**src/rtl/bk_adder_pipe_if.sv**
```systemverilog
// Operand/result handshake bundle for bk_adder_pipe.
// master drives operands and out_ready; slave is the adder.
interface bk_adder_pipe_if #(
    parameter int unsigned WIDTH = 16
);
    logic             in_valid;
    logic             in_ready;
    logic [1:0]       op;
    logic [WIDTH-1:0] a;
    logic [WIDTH-1:0] b;
    logic             cin;
    logic             out_valid;
    logic             out_ready;
    logic [WIDTH-1:0] sum;
    logic             cout;
    logic             ovf;
    logic [WIDTH-1:0] acc;

    modport master (
        output in_valid, op, a, b, cin, out_ready,
        input  in_ready, out_valid, sum, cout, ovf, acc
    );

    modport slave (
        input  in_valid, op, a, b, cin, out_ready,
        output in_ready, out_valid, sum, cout, ovf, acc
    );
endinterface

```
**src/rtl/bk_adder_pipe.sv**
```systemverilog
// Pipelined Brent-Kung adder/subtractor with valid/ready handshake and an
// accumulator whose read-after-write hazard is closed by stalling intake.
module bk_adder_pipe #(
    parameter int unsigned WIDTH  = 16,
    parameter int unsigned STAGES = 2
) (
    input  logic           clk,
    input  logic           rst_n,
    bk_adder_pipe_if.slave bus
);
    localparam int unsigned LOG_W = $clog2(WIDTH);
    localparam int unsigned MSB   = WIDTH - 1;
    // Stage payload: {acc_op, x_msb, y_msb, cin, p0, g, p}
    localparam int unsigned PW    = 3 * WIDTH + 4;

    // In-place up-sweep; returns {g, p}. Bit 2^k-1 ends up holding prefix [2^k-1:0].
    function automatic logic [2*WIDTH-1:0] up_sweep(input logic [WIDTH-1:0] g_in,
                                                    input logic [WIDTH-1:0] p_in);
        logic [WIDTH-1:0] g;
        logic [WIDTH-1:0] p;
        g = g_in;
        p = p_in;
        for (int d = 0; d < int'(LOG_W); d++) begin
            for (int i = (2 << d) - 1; i < int'(WIDTH); i += (2 << d)) begin
                g[i] = g[i] | (p[i] & g[i - (1 << d)]);
                p[i] = p[i] & p[i - (1 << d)];
            end
        end
        return {g, p};
    endfunction

    // Down-sweep fills the remaining positions from already-complete prefixes.
    function automatic logic [WIDTH-1:0] down_sweep(input logic [WIDTH-1:0] g_in,
                                                    input logic [WIDTH-1:0] p_in);
        logic [WIDTH-1:0] g;
        logic [WIDTH-1:0] p;
        g = g_in;
        p = p_in;
        for (int d = int'(LOG_W) - 2; d >= 0; d--) begin
            for (int i = (3 << d) - 1; i < int'(WIDTH); i += (2 << d)) begin
                g[i] = g[i] | (p[i] & g[i - (1 << d)]);
                p[i] = p[i] & p[i - (1 << d)];
            end
        end
        return g;
    endfunction

    logic             stall_c, in_ready_c, accept_c, retire_c;
    logic             out_valid_q, cout_q, ovf_q, acc_op_q, busy_q;
    logic [WIDTH-1:0] sum_q, acc_q;

    assign stall_c    = out_valid_q && !bus.out_ready;
    assign in_ready_c = !stall_c && !busy_q;
    assign accept_c   = bus.in_valid && in_ready_c;
    assign retire_c   = out_valid_q && bus.out_ready;

    // Operand mux and generate/propagate; cin is folded into bit 0's generate.
    logic [WIDTH-1:0] x_c, y_c, g0_c, p0_c;
    logic             c_c;
    always_comb begin
        x_c = bus.a;
        y_c = bus.b;
        c_c = bus.cin;
        case (bus.op)
            2'b01: begin y_c = ~bus.b; c_c = 1'b1; end
            2'b10: begin x_c = acc_q;  y_c = bus.a; end
            2'b11: begin y_c = '0;     c_c = 1'b0; end
            default: ;
        endcase
        g0_c    = x_c & y_c;
        p0_c    = x_c ^ y_c;
        g0_c[0] = g0_c[0] | (p0_c[0] & c_c);
    end

    logic [PW-1:0] b0_c, b1, b1u_c, b2;
    logic          v1, v2;
    assign b0_c = {bus.op[1], x_c[MSB], y_c[MSB], c_c, p0_c, g0_c, p0_c};

    if (STAGES >= 2) begin : g_cut1
        logic          v_q;
        logic [PW-1:0] b_q;
        always_ff @(posedge clk or negedge rst_n) begin
            if (!rst_n) begin
                v_q <= 1'b0;
                b_q <= '0;
            end else if (!stall_c) begin
                v_q <= accept_c;
                b_q <= b0_c;
            end
        end
        assign v1 = v_q;
        assign b1 = b_q;
    end else begin : g_pass1
        assign v1 = accept_c;
        assign b1 = b0_c;
    end

    assign b1u_c = {b1[PW-1:2*WIDTH], up_sweep(b1[2*WIDTH-1:WIDTH], b1[WIDTH-1:0])};

    if (STAGES >= 3) begin : g_cut2
        logic          v_q;
        logic [PW-1:0] b_q;
        always_ff @(posedge clk or negedge rst_n) begin
            if (!rst_n) begin
                v_q <= 1'b0;
                b_q <= '0;
            end else if (!stall_c) begin
                v_q <= v1;
                b_q <= b1u_c;
            end
        end
        assign v2 = v_q;
        assign b2 = b_q;
    end else begin : g_pass2
        assign v2 = v1;
        assign b2 = b1u_c;
    end

    // Carry into bit i is the full prefix generate of bits [i-1:0].
    logic [WIDTH-1:0] carry_c, sum_c;
    logic             cout_c, ovf_c;
    assign carry_c = down_sweep(b2[2*WIDTH-1:WIDTH], b2[WIDTH-1:0]);
    assign sum_c   = b2[3*WIDTH-1:2*WIDTH] ^ {carry_c[MSB-1:0], b2[PW-4]};
    assign cout_c  = carry_c[MSB];
    assign ovf_c   = (b2[PW-2] == b2[PW-3]) && (sum_c[MSB] != b2[PW-2]);

    always_ff @(posedge clk or negedge rst_n) begin
        if (!rst_n) begin
            out_valid_q <= 1'b0;
            sum_q       <= '0;
            cout_q      <= 1'b0;
            ovf_q       <= 1'b0;
            acc_op_q    <= 1'b0;
            acc_q       <= '0;
            busy_q      <= 1'b0;
        end else begin
            if (!stall_c) begin
                out_valid_q <= v2;
                sum_q       <= sum_c;
                cout_q      <= cout_c;
                ovf_q       <= ovf_c;
                acc_op_q    <= b2[PW-1];
            end
            if (retire_c && acc_op_q) begin
                acc_q <= sum_q;
            end
            // At most one accumulator op in flight, so set and clear never coincide.
            if (accept_c && bus.op[1]) begin
                busy_q <= 1'b1;
            end else if (retire_c && acc_op_q) begin
                busy_q <= 1'b0;
            end
        end
    end

    assign bus.in_ready  = in_ready_c;
    assign bus.out_valid = out_valid_q;
    assign bus.sum       = sum_q;
    assign bus.cout      = cout_q;
    assign bus.ovf       = ovf_q;
    assign bus.acc       = acc_q;
endmodule
```
**src/flat_wrapper.sv**
```systemverilog
// flat-port wrapper written by rule: the top's interface ports become plain ports
module bk_adder_pipe_flat 
#(
    parameter int unsigned WIDTH  = 16,
    parameter int unsigned STAGES = 2
)
  (clk, rst_n, bus_in_valid, bus_op, bus_a, bus_b, bus_cin, bus_out_ready, bus_in_ready, bus_out_valid, bus_sum, bus_cout, bus_ovf, bus_acc);
  bk_adder_pipe_if #(.WIDTH(WIDTH)) bus_i ();
  input  logic clk;
  input  logic rst_n;
  input wire logic [$bits(bus_i.in_valid)-1:0] bus_in_valid;
  input wire logic [$bits(bus_i.op)-1:0] bus_op;
  input wire logic [$bits(bus_i.a)-1:0] bus_a;
  input wire logic [$bits(bus_i.b)-1:0] bus_b;
  input wire logic [$bits(bus_i.cin)-1:0] bus_cin;
  input wire logic [$bits(bus_i.out_ready)-1:0] bus_out_ready;
  output wire logic [$bits(bus_i.in_ready)-1:0] bus_in_ready;
  output wire logic [$bits(bus_i.out_valid)-1:0] bus_out_valid;
  output wire logic [$bits(bus_i.sum)-1:0] bus_sum;
  output wire logic [$bits(bus_i.cout)-1:0] bus_cout;
  output wire logic [$bits(bus_i.ovf)-1:0] bus_ovf;
  output wire logic [$bits(bus_i.acc)-1:0] bus_acc;
  assign bus_i.in_valid = bus_in_valid;
  assign bus_i.op = bus_op;
  assign bus_i.a = bus_a;
  assign bus_i.b = bus_b;
  assign bus_i.cin = bus_cin;
  assign bus_i.out_ready = bus_out_ready;
  assign bus_in_ready = bus_i.in_ready;
  assign bus_out_valid = bus_i.out_valid;
  assign bus_sum = bus_i.sum;
  assign bus_cout = bus_i.cout;
  assign bus_ovf = bus_i.ovf;
  assign bus_acc = bus_i.acc;
  bk_adder_pipe #(.WIDTH(WIDTH), .STAGES(STAGES)) u_core (.clk(clk), .rst_n(rst_n), .bus(bus_i));
endmodule
```
**config.mk**
```make
export PLATFORM = ihp-sg13g2
export DESIGN_NAME = bk_adder_pipe_flat
export DESIGN_NICKNAME = d
export VERILOG_FILES = /design/src/rtl/bk_adder_pipe_if.sv /design/src/rtl/bk_adder_pipe.sv /design/src/flat_wrapper.sv
export SDC_FILE = /design/constraint.sdc
export NUM_CORES = 1
export LEC_CHECK = 0
export BUFFER_PORTS_ARGS = -buffer_cell sg13g2_buf_2
export CAP_MARGIN = 0
export CORE_MARGIN = 24
export CORE_UTILIZATION = 30
export CTS_CLUSTER_SIZE = 7
export DETAILED_ROUTE_END_ITERATION = 6
export GPL_ROUTABILITY_DRIVEN = 0
export SYNTH_ARGS = -nofsm -noshare
export SYNTH_HDL_FRONTEND = slang
export SYNTH_SLANG_ARGS = --single-unit
```
**constraint.sdc**
```tcl
create_clock -name clk -period 1.7 [get_ports clk]
set_input_delay 0.085 -clock clk [delete_from_list [all_inputs] [get_ports clk]]
set_output_delay 0.085 -clock clk [all_outputs]
set_load 0.005 [all_outputs]
```
==> results of run 1 <==
tightest hold or removal path, stage by stage:
cell and delay, ns:
buf_2 0.07, nand2b_1 0.05, o21ai_1 0.06
report_power, final:
| part | switching (mW) | internal, mW |
|---|---|---|
| logic | 0.747 | 0.843 |
| clock network | 0.595 | 1.42 |
| registers | 0.361 | 3.30 |
| total | 1.70 | 5.56 |
worst max path at each step:
stage / startpoint / endpoint / slack (ns) / depth (start not counted)
2_1_floorplan: u_core.b1[39] / u_core.bus.ovf / 0.50 / 8
3_3_place_gp: u_core.b1[41] / u_core.bus.ovf / 0.42 / 8
3_5_place_dp: u_core.b1[39] / u_core.bus.ovf / 0.38 / 8
4_1_cts: bus_op[1] / u_core.b1[25] / 0.33 / 9
5_1_grt: bus_op[1] / u_core.b1[25] / 0.19 / 9
6_report: bus_op[1] / u_core.b1[25] / 0.35 / 9
state kept, by name (all words and copies together), names as in the netlist:
signal	flops
u_core.b1	36
u_core.bus.acc	16
u_core.bus.sum	16
u_core.acc_op_q	1
u_core.bus.cout	1
u_core.bus.out_valid	1
u_core.bus.ovf	1
u_core.busy_q	1
u_core.g_cut1.v_q	1
stage by stage:
stage               area (um^2)  power [mW]  cells
finish                     8480        7.27    495
global route               8480        7.62    495
CTS                        8460        7.34    494
detailed placement         7450        5.28    457
global placement           7450        5.23    457
floorplan                  6630        4.54    362
kinds of logic after synthesis:
kind of cell / after synthesis / synth area share, %
and+or+nand+nor: 102 / 12.7
xor gates and xnor gates: 46 / 10.1
buffers and inverters: 24 / 2.57
AOI/OAI and AO/OA: 96 / 14.2
DFF: 74 / 54.7
muxes: 20 / 5.77
Yosys cell counts:
| library cell | count |
|---|---|
| nand3_1 | 4 |
| or3_1 | 1 |
| or2_1 | 1 |
| xor2_1 | 35 |
| nand2b_1 | 18 |
| nand3b_1 | 1 |
| o21ai_1 | 32 |
| and2_1 | 1 |
| nor3_1 | 6 |
| mux2_1 | 19 |
| buf_1 | 16 |
| nor2_1 | 32 |
| a21oi_1 | 39 |
| nor2b_1 | 3 |
| xnor2_1 | 11 |
| and3_1 | 1 |
| inv_1 | 5 |
| or3_2 | 2 |
| a21o_1 | 5 |
| nand4_1 | 1 |
| mux4_1 | 1 |
| nor2_2 | 2 |
| buf_2 | 3 |
| a21oi_2 | 5 |
| nand2_1 | 29 |
| dfrbpq_1 | 74 |
| a22oi_1 | 15 |
metal layers:
layer | vias to the layer above | track usage [%] | wire [um]
Metal4 | 0 | 0 | 159
Metal1 | 1563 | - | -
Metal5 | - | 0 | 0
Metal3 | 35 | 7.92 | 6350
Metal2 | 1358 | 12.9 | 7780
placed cells by master, fill, tap and decap left out, types with 18 or more instances in the layout:
cell type / count
a21oi_1: 39
buf_1: 39
nand2b_1: 18
xor2_1: 35
buf_2: 75
mux2_1: 19
nor2_1: 32
nand2_1: 29
o21ai_1: 32
dfrbpq_1: 74
area by class of cell:
cell class / count / area [um^2]
clock inverters: 6 / 32.7
inverters: 5 / 27.2
fillers: 1328 / 12800
flip-flops and latches: 74 / 3630
clock buffers: 17 / 749
multi-input cells: 264 / 2840
repair buffers: 129 / 1210
what timing repair did:
| action | CTS | global route |
|---|---|---|
| hold endpoints to repair | 14 | 1 |
| endpoints found under the setup margin | 0 | 0 |
| hold buffers | 14 | 1 |
| resized for setup | 0 | 0 |
==> summary.md, run 1 <==
| Metric | Value |
|---|---|
| DR pass1 iterations | 4 |
| Starting Density | 31.1% |
| Synth-to-layout area growth | 27.9% |
| Vias per cell | 5.97 |
| I/O pin count | 75 |
| Setup slack after layout | 0.349 ns |
| First-pass GRT wire length | 21900 um |
| Top cell family by delay on the critical path | buffers and inverters |
| MaxCap Viol Count | 0 |
| Seq/Total Area, Yosys | 54.7% |
| Total CTS buffers | 17 |
| Fmax | 740 MHz |
| Initial antenna violation count | 0 |
| Clock sinks | 74 |
| Status | finished, violations left |
| Via count | 2956 |
| Largest net degree at the start of global routing | 17 |
| Worst reg-to-reg setup slack | 0.37 ns |
| Worst Tran Pin Value | 0.299 ns |
| Post-route ant nets | 0 |
| R2R depth | 8 |
| Max-slew violation count | 0 |
| Flops & latches, synth | 74 |
| Worst Hold Launch | bus_a[9] |
| Type of origin of the critical path | primary input |
| GRT overflow | 0 |
| Site Rows | 38 |
| Hold Slack | 0.0137 ns |
| Wire per inst | 28.9 um |
| Worst-path cell chain | dlygate4sd3_1 > buf_2 > inv_1 > buf_1 > buf_1 > buf_1 > a22oi_1 > nand2b_1 > o21ai_1 |
| Final-stage net count | 530 |
| Pre-CTS setup slack | 0.384 ns |
| DRC Markers | 0 |
| Cell Pwr Density | 857 mW/mm^2 |
| CP peak stage delay | 0.36 ns |
| Post-Route WL | 14300 um |
| Final Cycle Share | 79.4% |
| Max-fanout violation count | 1 |
| Slew margin rel. | 88.1% |
| Detailed Route Iter0 Violations | 122 |
| Area leader, netlist | dfrbpq_1 |
| P_leak | 856 nW |
| Post-layout minimum cycle time | 1.35 ns |
| Detailed placer's ending HPWL | 11400 um |
| WS Path Type | primary input to flop |
| FF-to-FF End | u_core.bus.ovf |
| Distinct cell type count after synthesis | 27 |
| Vias in the first global route | 3163 |
| Final Hold Viols | 0 |
| Clock skew | 0.0113 ns |
| Root buffer cell | buf_8 |
| Critical path fanouts, max | 6 |
| Worst VDD drop | 0.00810 V |
| Port bufs | 74 |
| Worst Hold Class | primary input to flop |
| Syn Inst Count | 362 |
| Core area | 0.0213 mm^2 |
| CP bufs+invs | 6 |
| Ant. Diodes | 0 |
| Tapcells | 0 |
| CP max stage cell | dlygate4sd3_1 |
| Synth top area cells | dfrbpq_1, xor2_1, a21oi_1 |
| DIE HEIGHT | 197 um |
| Mean Syn Cell Area | 18.3 um^2 |
| Max H-tree Level | 4 |
| YS warnings | 1 |
| Final setup viols | 0 |
| Hold Path Stages | 3 |
| Yosys top cell area share | 54.7% |
| Most frequent CP cell | buf_1 |
| RSZ-0062 raised after global routing | no |
| Clock Latency Late Sink | 0.30 ns |
| Setup fix buffers added after clock tree synthesis | 0 |
| Die width | 197 um |
| Failing checks | fanout limit |
| TritonCTS clock tree | built |
| Worst hold endpoint | u_core.b1[25] |
| Crit path DAT | 1.51 ns |
| Syn nets | 401 |
| DIE AREA | 0.0387 mm^2 |
| Share of cells above drive strength 1 | 20.4% |
| Worst-path clk slew | 0.03 ns |
| Critical path endpoint category | flop |
| CTS max path bufs | 2 |
| Area of the mapped netlist | 0.00663 mm^2 |
| Reg-to-Reg Start | u_core.b1[39] |
| CP Data Required Time | 1.86 ns |
| Setup TNS | 0 ns |
| Final core occ | 39.8% |
| GRT Total Usage | 5.08% |
Note: power is estimated with default switching activity, not from simulation.
==> run 2, diff against run 1 <==
- clock period: 1.7 -> 1.2 ns (I/O delays scaled with it)
==> summary.md, run 2 (synthesis gave the netlist of run 1 again) <==
| Metric | Value |
|---|---|
| Status | finished, violations left |
| Failing checks | fanout limit, setup timing |
| Clock power frac | 27.1% (-0.6 points) |
| Post-Route WL | 14700 um (+2.7%) |
| Hold Slack | 0.0180 ns (+0.00438 ns) |
| Root buffer cell | buf_8 |
| CP peak stage delay | 0.21 ns (-0.15 ns) |
| Flop pwr share | 48.6% (-1.8 points) |
| Detailed placer's ending HPWL | 11600 um (+1.7%) |
| Final Cycle Share | 104% |
| Worst Hold Launch | bus_a[0] |
| First-pass GRT wire length | 22900 um (+4.5%) |
| Worst VDD drop | 0.0164 V (+100%) |
| Synth-to-layout area growth | 33.7% |
| Crit path DAT | 1.43 ns (-0.08 ns) |
| Post-layout minimum cycle time | 1.25 ns |
| Wire per inst | 27.6 um (-4.3%) |
| R2R depth | 8 (unchanged) |
| Final Instance Count excl. Fillers | 531 (+7.3%) |
| Clock Latency Late Sink | 0.30 ns (about the same) |
| Ant. Diodes | 0 (unchanged) |
| Worst Tran Pin Value | 0.249 ns (-0.0507 ns) |
| Clock sinks | 74 (unchanged) |
| Commonest non-fill, non-tap cells in the layout | buf_2, dfrbpq_1, buf_1 |
| Max-fanout violation count | 1 (unchanged) |
| Core area | 0.0213 mm^2 (unchanged) |
| Via count | 3062 (+3.6%) |
| Max H-tree Level | 4 (unchanged) |
| Port bufs | 74 (unchanged) |
| Reg-to-Reg Start | u_core.b1[18] |
| Net Sw Frac | 23.8% (+0.37 points) |
| CP max stage cell | or3_2 |
| DIE AREA | 0.0387 mm^2 (unchanged) |
| Share of cells above drive strength 1 | 23.7% (+3.3 points) |
| MaxCap Viol Count | 0 (unchanged) |
| Final core occ | 41.6% (+1.8 points) |
| Total CTS buffers | 17 (unchanged) |
| Final-stage net count | 566 (+6.8%) |
| FF-to-FF End | u_core.bus.sum[14] |
| Critical path endpoint category | flop |
| Placed insts | 487 (+6.6%) |
| Starting Density | 31.1% (unchanged) |
| TritonCTS clock tree | built |
| Critical path fanouts, max | 3 (-3) |
| Clock skew | 0.00274 ns (-0.00851 ns) |
| Largest net degree at the start of global routing | 17 (unchanged) |
| Vias in the first global route | 3347 (+5.8%) |
| Worst-path clk slew | 0.03 ns (about the same) |
| Worst Hold Class | primary input to flop |
| Final Hold Viols | 0 (unchanged) |
| Slew margin rel. | 90.1% (+2.0 points) |
| DR pass1 iterations | 4 (unchanged) |
| Site Rows | 38 (unchanged) |
| Cell Pwr Density | 1190 mW/mm^2 (+39%) |
| DRC Markers | 0 (unchanged) |
| Setup TNS | -0.123 ns (-0.123 ns) |
| Max-slew violation count | 0 (unchanged) |
| Fillers | 1313 (-1.1%) |
| Type of origin of the critical path | flop |
| Detailed Route Iter0 Violations | 131 (+7.4%) |
| GRT overflow | 0 (unchanged) |
| RSZ-0062 raised after global routing | yes |
| CTS max path bufs | 2 (unchanged) |
| Initial antenna violation count | 0 (unchanged) |
| Vias per cell | 5.77 (-3.4%) |
| Max reg flops | 36 (unchanged) |
| Crit path from | u_core.b1[18] |
| Comb pwr share | 24.3% (+2.4 points) |
| Most frequent CP cell | a21oi_2 |
| Most common cell after layout, fill and taps aside | buf_2 |
| WS Path Type | flop to flop |
| DIE HEIGHT | 197 um (unchanged) |
| Total Power | 10.6 mW (+46%) |
| CP Data Required Time | 1.38 ns (-0.48 ns) |
| Final setup viols | 6 (+6) |
| Setup slack after layout | -0.0533 ns (-0.403 ns) |
| Fmax | 798 MHz |
| GRT Total Usage | 5.32% (+0.25 points) |
| Crit path to | u_core.bus.sum[14] |
| Psw | 2.52 mW (+48%) |
| P_leak | 839 nW (-1.9%) |
| Internal power | 8.07 mW (+45%) |
| Worst-path cell chain | o21ai_1 > a21oi_2 > o21ai_1 > a21oi_2 > or3_2 > a21oi_2 > xnor2_1 > mux2_1 |
| Tapcells | 0 (unchanged) |
| Die width | 197 um (unchanged) |
| Worst reg-to-reg setup slack | -0.05 ns (-0.42 ns) |
| Post-route ant nets | 0 (unchanged) |
| I/O pin count | 75 (unchanged) |
==> run 2: cell types whose count changed in the layout (fill, tap and decap cells not counted), sizes merged <==
cell and change:
buf +34, dlygate4sd3 +2
==> run 2: repair_timing <==
action / 4_1_cts / 5_1_grt
setup endpoints to repair: 9 / 12
pin swaps: 7 / 9
gates resized for setup: 7 / 11
setup buffers: 2 / 3
hold endpoints to repair: 25 / 0
hold buffers: 17 / 0
==> run 2: final cells by class <==
class | count | area, um^2 | share of cell area (%)
Clock inverter | 6 | 32.7 | 0.368
Multi-Input combinational cell | 264 | 2870 | 32.4
Clock buffer | 17 | 749 | 8.45
Inverter | 5 | 27.2 | 0.307
Sequential cell | 74 | 3630 | 40.9
Timing Repair Buffer | 165 | 1550 | 17.5
==> run 2: worst min path at each step <==
stage | to | slack (ns) | depth (start not counted)
after floorplan | u_core.acc_op_q | 0.16 | 0
after global placement | u_core.b1[24] | 0.25 | 3
after detailed placement | u_core.busy_q | 0.25 | 3
after CTS | u_core.b1[32] | 0.009 | 3
after global routing | u_core.b1[32] | 0.007 | 3
final | u_core.b1[32] | 0.02 | 3
==> run 2: layer usage <==
layer	track usage, %	part of all wire (%)	wire [um]	vias up
Metal1	-	-	-	1636
Metal2	13.3	54	7920	1396
Metal3	8.53	45	6640	30
Metal4	0	0.79	116	0
Metal5	0	0	0	-
==> run 2: worst max-delay path, delay by kind of cell (launching register included) <==
kind | cells | cell delay [ns]
AO/OA/AOI/OAI | 5 | 0.54
AND/OR/NAND/NOR | 1 | 0.21
flip-flops | 1 | 0.19
multiplexers | 1 | 0.10
XOR/XNOR | 1 | 0.09
==> run 2: power groups by stage <==
stage	Clock [mW]	Combinational, mW	Sequential, mW
floorplan	0	1.33	5.10
global placement	0	2.44	5.12
detailed placement	0	2.48	5.16
CTS	2.90	2.57	5.14
global route	3.02	2.88	5.25
finish	2.87	2.57	5.15
==> run 2: stage by stage <==
| stage | setup WS, ns | cell area (um^2) |
|---|---|---|
| global placement | -0.00798 | 7710 |
| global route | -0.123 | 8870 |
| floorplan | 0.0285 | 6630 |
| CTS | -0.0637 | 8810 |
| detailed placement | -0.0569 | 7710 |
| finish | -0.0533 | 8870 |
==> run 3, diff against run 2 <==
- ABC_AREA: not set -> 1
- BUFFER_PORTS_ARGS: -buffer_cell sg13g2_buf_2 -> -buffer_cell sg13g2_buf_4
==> summary.md, run 3 <==
| Metric | Value |
|---|---|
| Starting Density | 30.7% (-0.43 points) |
| Vias in the first global route | 3870 (+16%) |
| RSZ-0062 raised after global routing | yes |
| Area of the mapped netlist | 0.00680 mm^2 (+2.5%) |
| Worst-path clk slew | 0.03 ns (about the same) |
| Total CTS buffers | 17 (unchanged) |
| Clock sinks | 74 (unchanged) |
| Final-stage net count | 669 (+18%) |
| Post-Route WL | 15300 um (+4.0%) |
| Cell with the most instances after synthesis | dfrbpq_1 |
| Final Cycle Share | 148% (+43 points) |
| Largest net degree at the start of global routing | 17 (unchanged) |
| CP peak stage delay | 0.19 ns (-0.02 ns) |
| Synth-to-layout area growth | 38.9% |
| Ant. Diodes | 0 (unchanged) |
| Cell Pwr Density | 1160 mW/mm^2 (-2.6%) |
| P_leak | 865 nW (+3.1%) |
| Fmax | 564 MHz (-29%) |
| Post-layout minimum cycle time | 1.77 ns (+0.519 ns) |
| GRT Total Usage | 5.49% (+0.17 points) |
| Initial antenna violation count | 0 (unchanged) |
| Max-fanout violation count | 1 (unchanged) |
| Seq/Total Area, Yosys | 53.3% (-1.3 points) |
| Worst Tran Pin Value | 0.231 ns (-0.0172 ns) |
| Type of origin of the critical path | flop |
| Post-route ant nets | 0 (unchanged) |
| DIE HEIGHT | 199 um (+0.95%) |
| Final Hold Viols | 0 (unchanged) |
| Area leader, netlist | dfrbpq_1 |
| WS Path Type | flop to flop |
| Most common cell after layout, fill and taps aside | buf_1 |
| GRT overflow | 0 (unchanged) |
| CP max stage cell | dfrbpq_1 |
| First-pass GRT wire length | 24500 um (+6.8%) |
| Distinct cell type count after synthesis | 17 (-37%) |
| Worst Hold Class | primary input to flop |
| Slew margin rel. | 90.8% (+0.69 points) |
| List of most frequent post-synthesis cells | dfrbpq_1, o21ai_1, nand2_1 |
| Crit path DAT | 1.95 ns (+0.52 ns) |
| Port bufs | 74 (unchanged) |
| Detailed placer's ending HPWL | 12100 um (+4.9%) |
| TritonCTS clock tree | built |
| Die width | 199 um (+0.95%) |
| Site Rows | 39 (+2.6%) |
| Max-slew violation count | 0 (unchanged) |
| DRC Markers | 0 (unchanged) |
| Tapcells | 0 (unchanged) |
| CP Data Required Time | 1.37 ns (about the same) |
| Syn nets | 486 (+21%) |
| Max H-tree Level | 4 (unchanged) |
| Root buffer cell | buf_8 |
| Final setup viols | 10 (+4) |
| Most frequent CP cell | nand2_2 |
| Mean Syn Cell Area | 15.2 um^2 (-17%) |
| Clock skew | 0.00887 ns (+0.00613 ns) |
| Share of cells above drive strength 1 | 25.4% (+1.7 points) |
| Critical path endpoint category | flop |
| Clock Latency Late Sink | 0.30 ns (about the same) |
| MaxCap Viol Count | 0 (unchanged) |
| Critical path fanouts, max | 3 (unchanged) |
| Via count | 3511 (+15%) |
| Failing checks | fanout limit, setup timing |
| Status | finished, violations left |
| DIE AREA | 0.0394 mm^2 (+1.9%) |
| Worst VDD drop | 0.0276 V (+69%) |
| Vias per cell | 5.54 (-4.0%) |
| I/O pin count | 75 (unchanged) |
| Hold Slack | 0.0124 ns (-0.00564 ns) |
| CTS max path bufs | 2 (unchanged) |
| Syn Inst Count | 447 (+23%) |
| Setup slack after layout | -0.573 ns (-0.519 ns) |
| Synth top area cells | dfrbpq_1, o21ai_1, nand2_1 |
| Setup TNS | -3.81 ns (-3.69 ns) |
| Commonest non-fill, non-tap cells in the layout | buf_1, buf_4, dfrbpq_1 |
| Core area | 0.0221 mm^2 (+4.0%) |
| Flops & latches, synth | 74 (unchanged) |
| Yosys top cell area share | 53.3% (-1.3 points) |
| Detailed Route Iter0 Violations | 134 (+2.3%) |
| Main flop type after synthesis | dfrbpq_1 |
| DR pass1 iterations | 4 (unchanged) |
| YS warnings | 1 (unchanged) |
| Max reg flops | 36 (unchanged) |
| Wire per inst | 24.1 um (-13%) |
-- run 3: final timing paths --
check,start,to,cells past startpoint,slack [ns]
max in group asynchronous,rst_n,u_core.b1[36],5,0.27
min in group asynchronous,rst_n,u_core.bus.acc[2],2,0.34
max reg2reg,u_core.b1[16],u_core.bus.ovf,33,-0.57
min reg2reg,u_core.b1[51],u_core.b1[51],2,0.29
max,u_core.b1[16],u_core.bus.ovf,33,-0.57
min,bus_out_ready,u_core.bus.acc[14],3,0.01
-- run 3: final cells by class --
class,instances,area (um^2)
Clock buffer,17,749
Clock inverter,6,32.7
Fill cell,1350,12700
Inverter,56,330
Multi-Input combinational cell,297,2700
Sequential cell,74,3630
Timing Repair Buffer,184,2000
-- run 3: per-stage QoR --
step | util (%) | std cells | worst slack (ns) | instance area [um^2] | total power [mW]
2_1_floorplan | - | 447 | -0.529 | 6800 | 6.49
3_3_place_gp | 37.8 | 581 | -0.524 | 8360 | 7.94
3_5_place_dp | 37.8 | 582 | -0.561 | 8370 | 8.01
4_1_cts | 42.8 | 646 | -0.585 | 9480 | 11.1
5_1_grt | 42.6 | 634 | -0.729 | 9440 | 11.6
6_report | 42.6 | 634 | -0.573 | 9440 | 11.0
-- run 3: cell families after synthesis --
| group | Yosys count | share of synthesized area, % |
|---|---|---|
| and+or+nand+nor | 185 | 22.6 |
| DFF | 74 | 53.3 |
| xor gates and xnor gates | 3 | 0.641 |
| buffers and inverters | 76 | 7.07 |
| muxes | 4 | 1.07 |
| AOI/OAI and AO/OA | 105 | 15.3 |
-- run 3: timing repair --
item | 4_1_cts | 5_1_grt
setup buffers | 39 | 7
pin swaps | 4 | 4
hold endpoints to repair | 7 | 0
endpoints found under the setup margin | 9 | 25
hold buffers | 3 | 0
gates cloned | 0 | 0
gates resized for setup | 1 | 14
-- run 3: report_power, final --
part	internal (mW)	switching, mW
clock network	2.01	0.834
logic	1.52	1.48
registers	4.73	0.404
-- run 3: metal layers --
| metal | vias up | routed length [um] | track usage, % | part of all wire, % |
|---|---|---|---|---|
| Metal5 | - | 0 | 0 | 0 |
| Metal4 | 0 | 220 | 0.0113 | 1.4 |
| Metal3 | 45 | 7280 | 9.34 | 48 |
| Metal2 | 1566 | 7760 | 13.0 | 51 |
| Metal1 | 1900 | - | - | - |
-- run 3: critical path: cells and delay by family (launching register included) --
kind	cells	cell delay (ns)
flip-flops	1	0.19
AND/OR/NAND/NOR	33	1.47
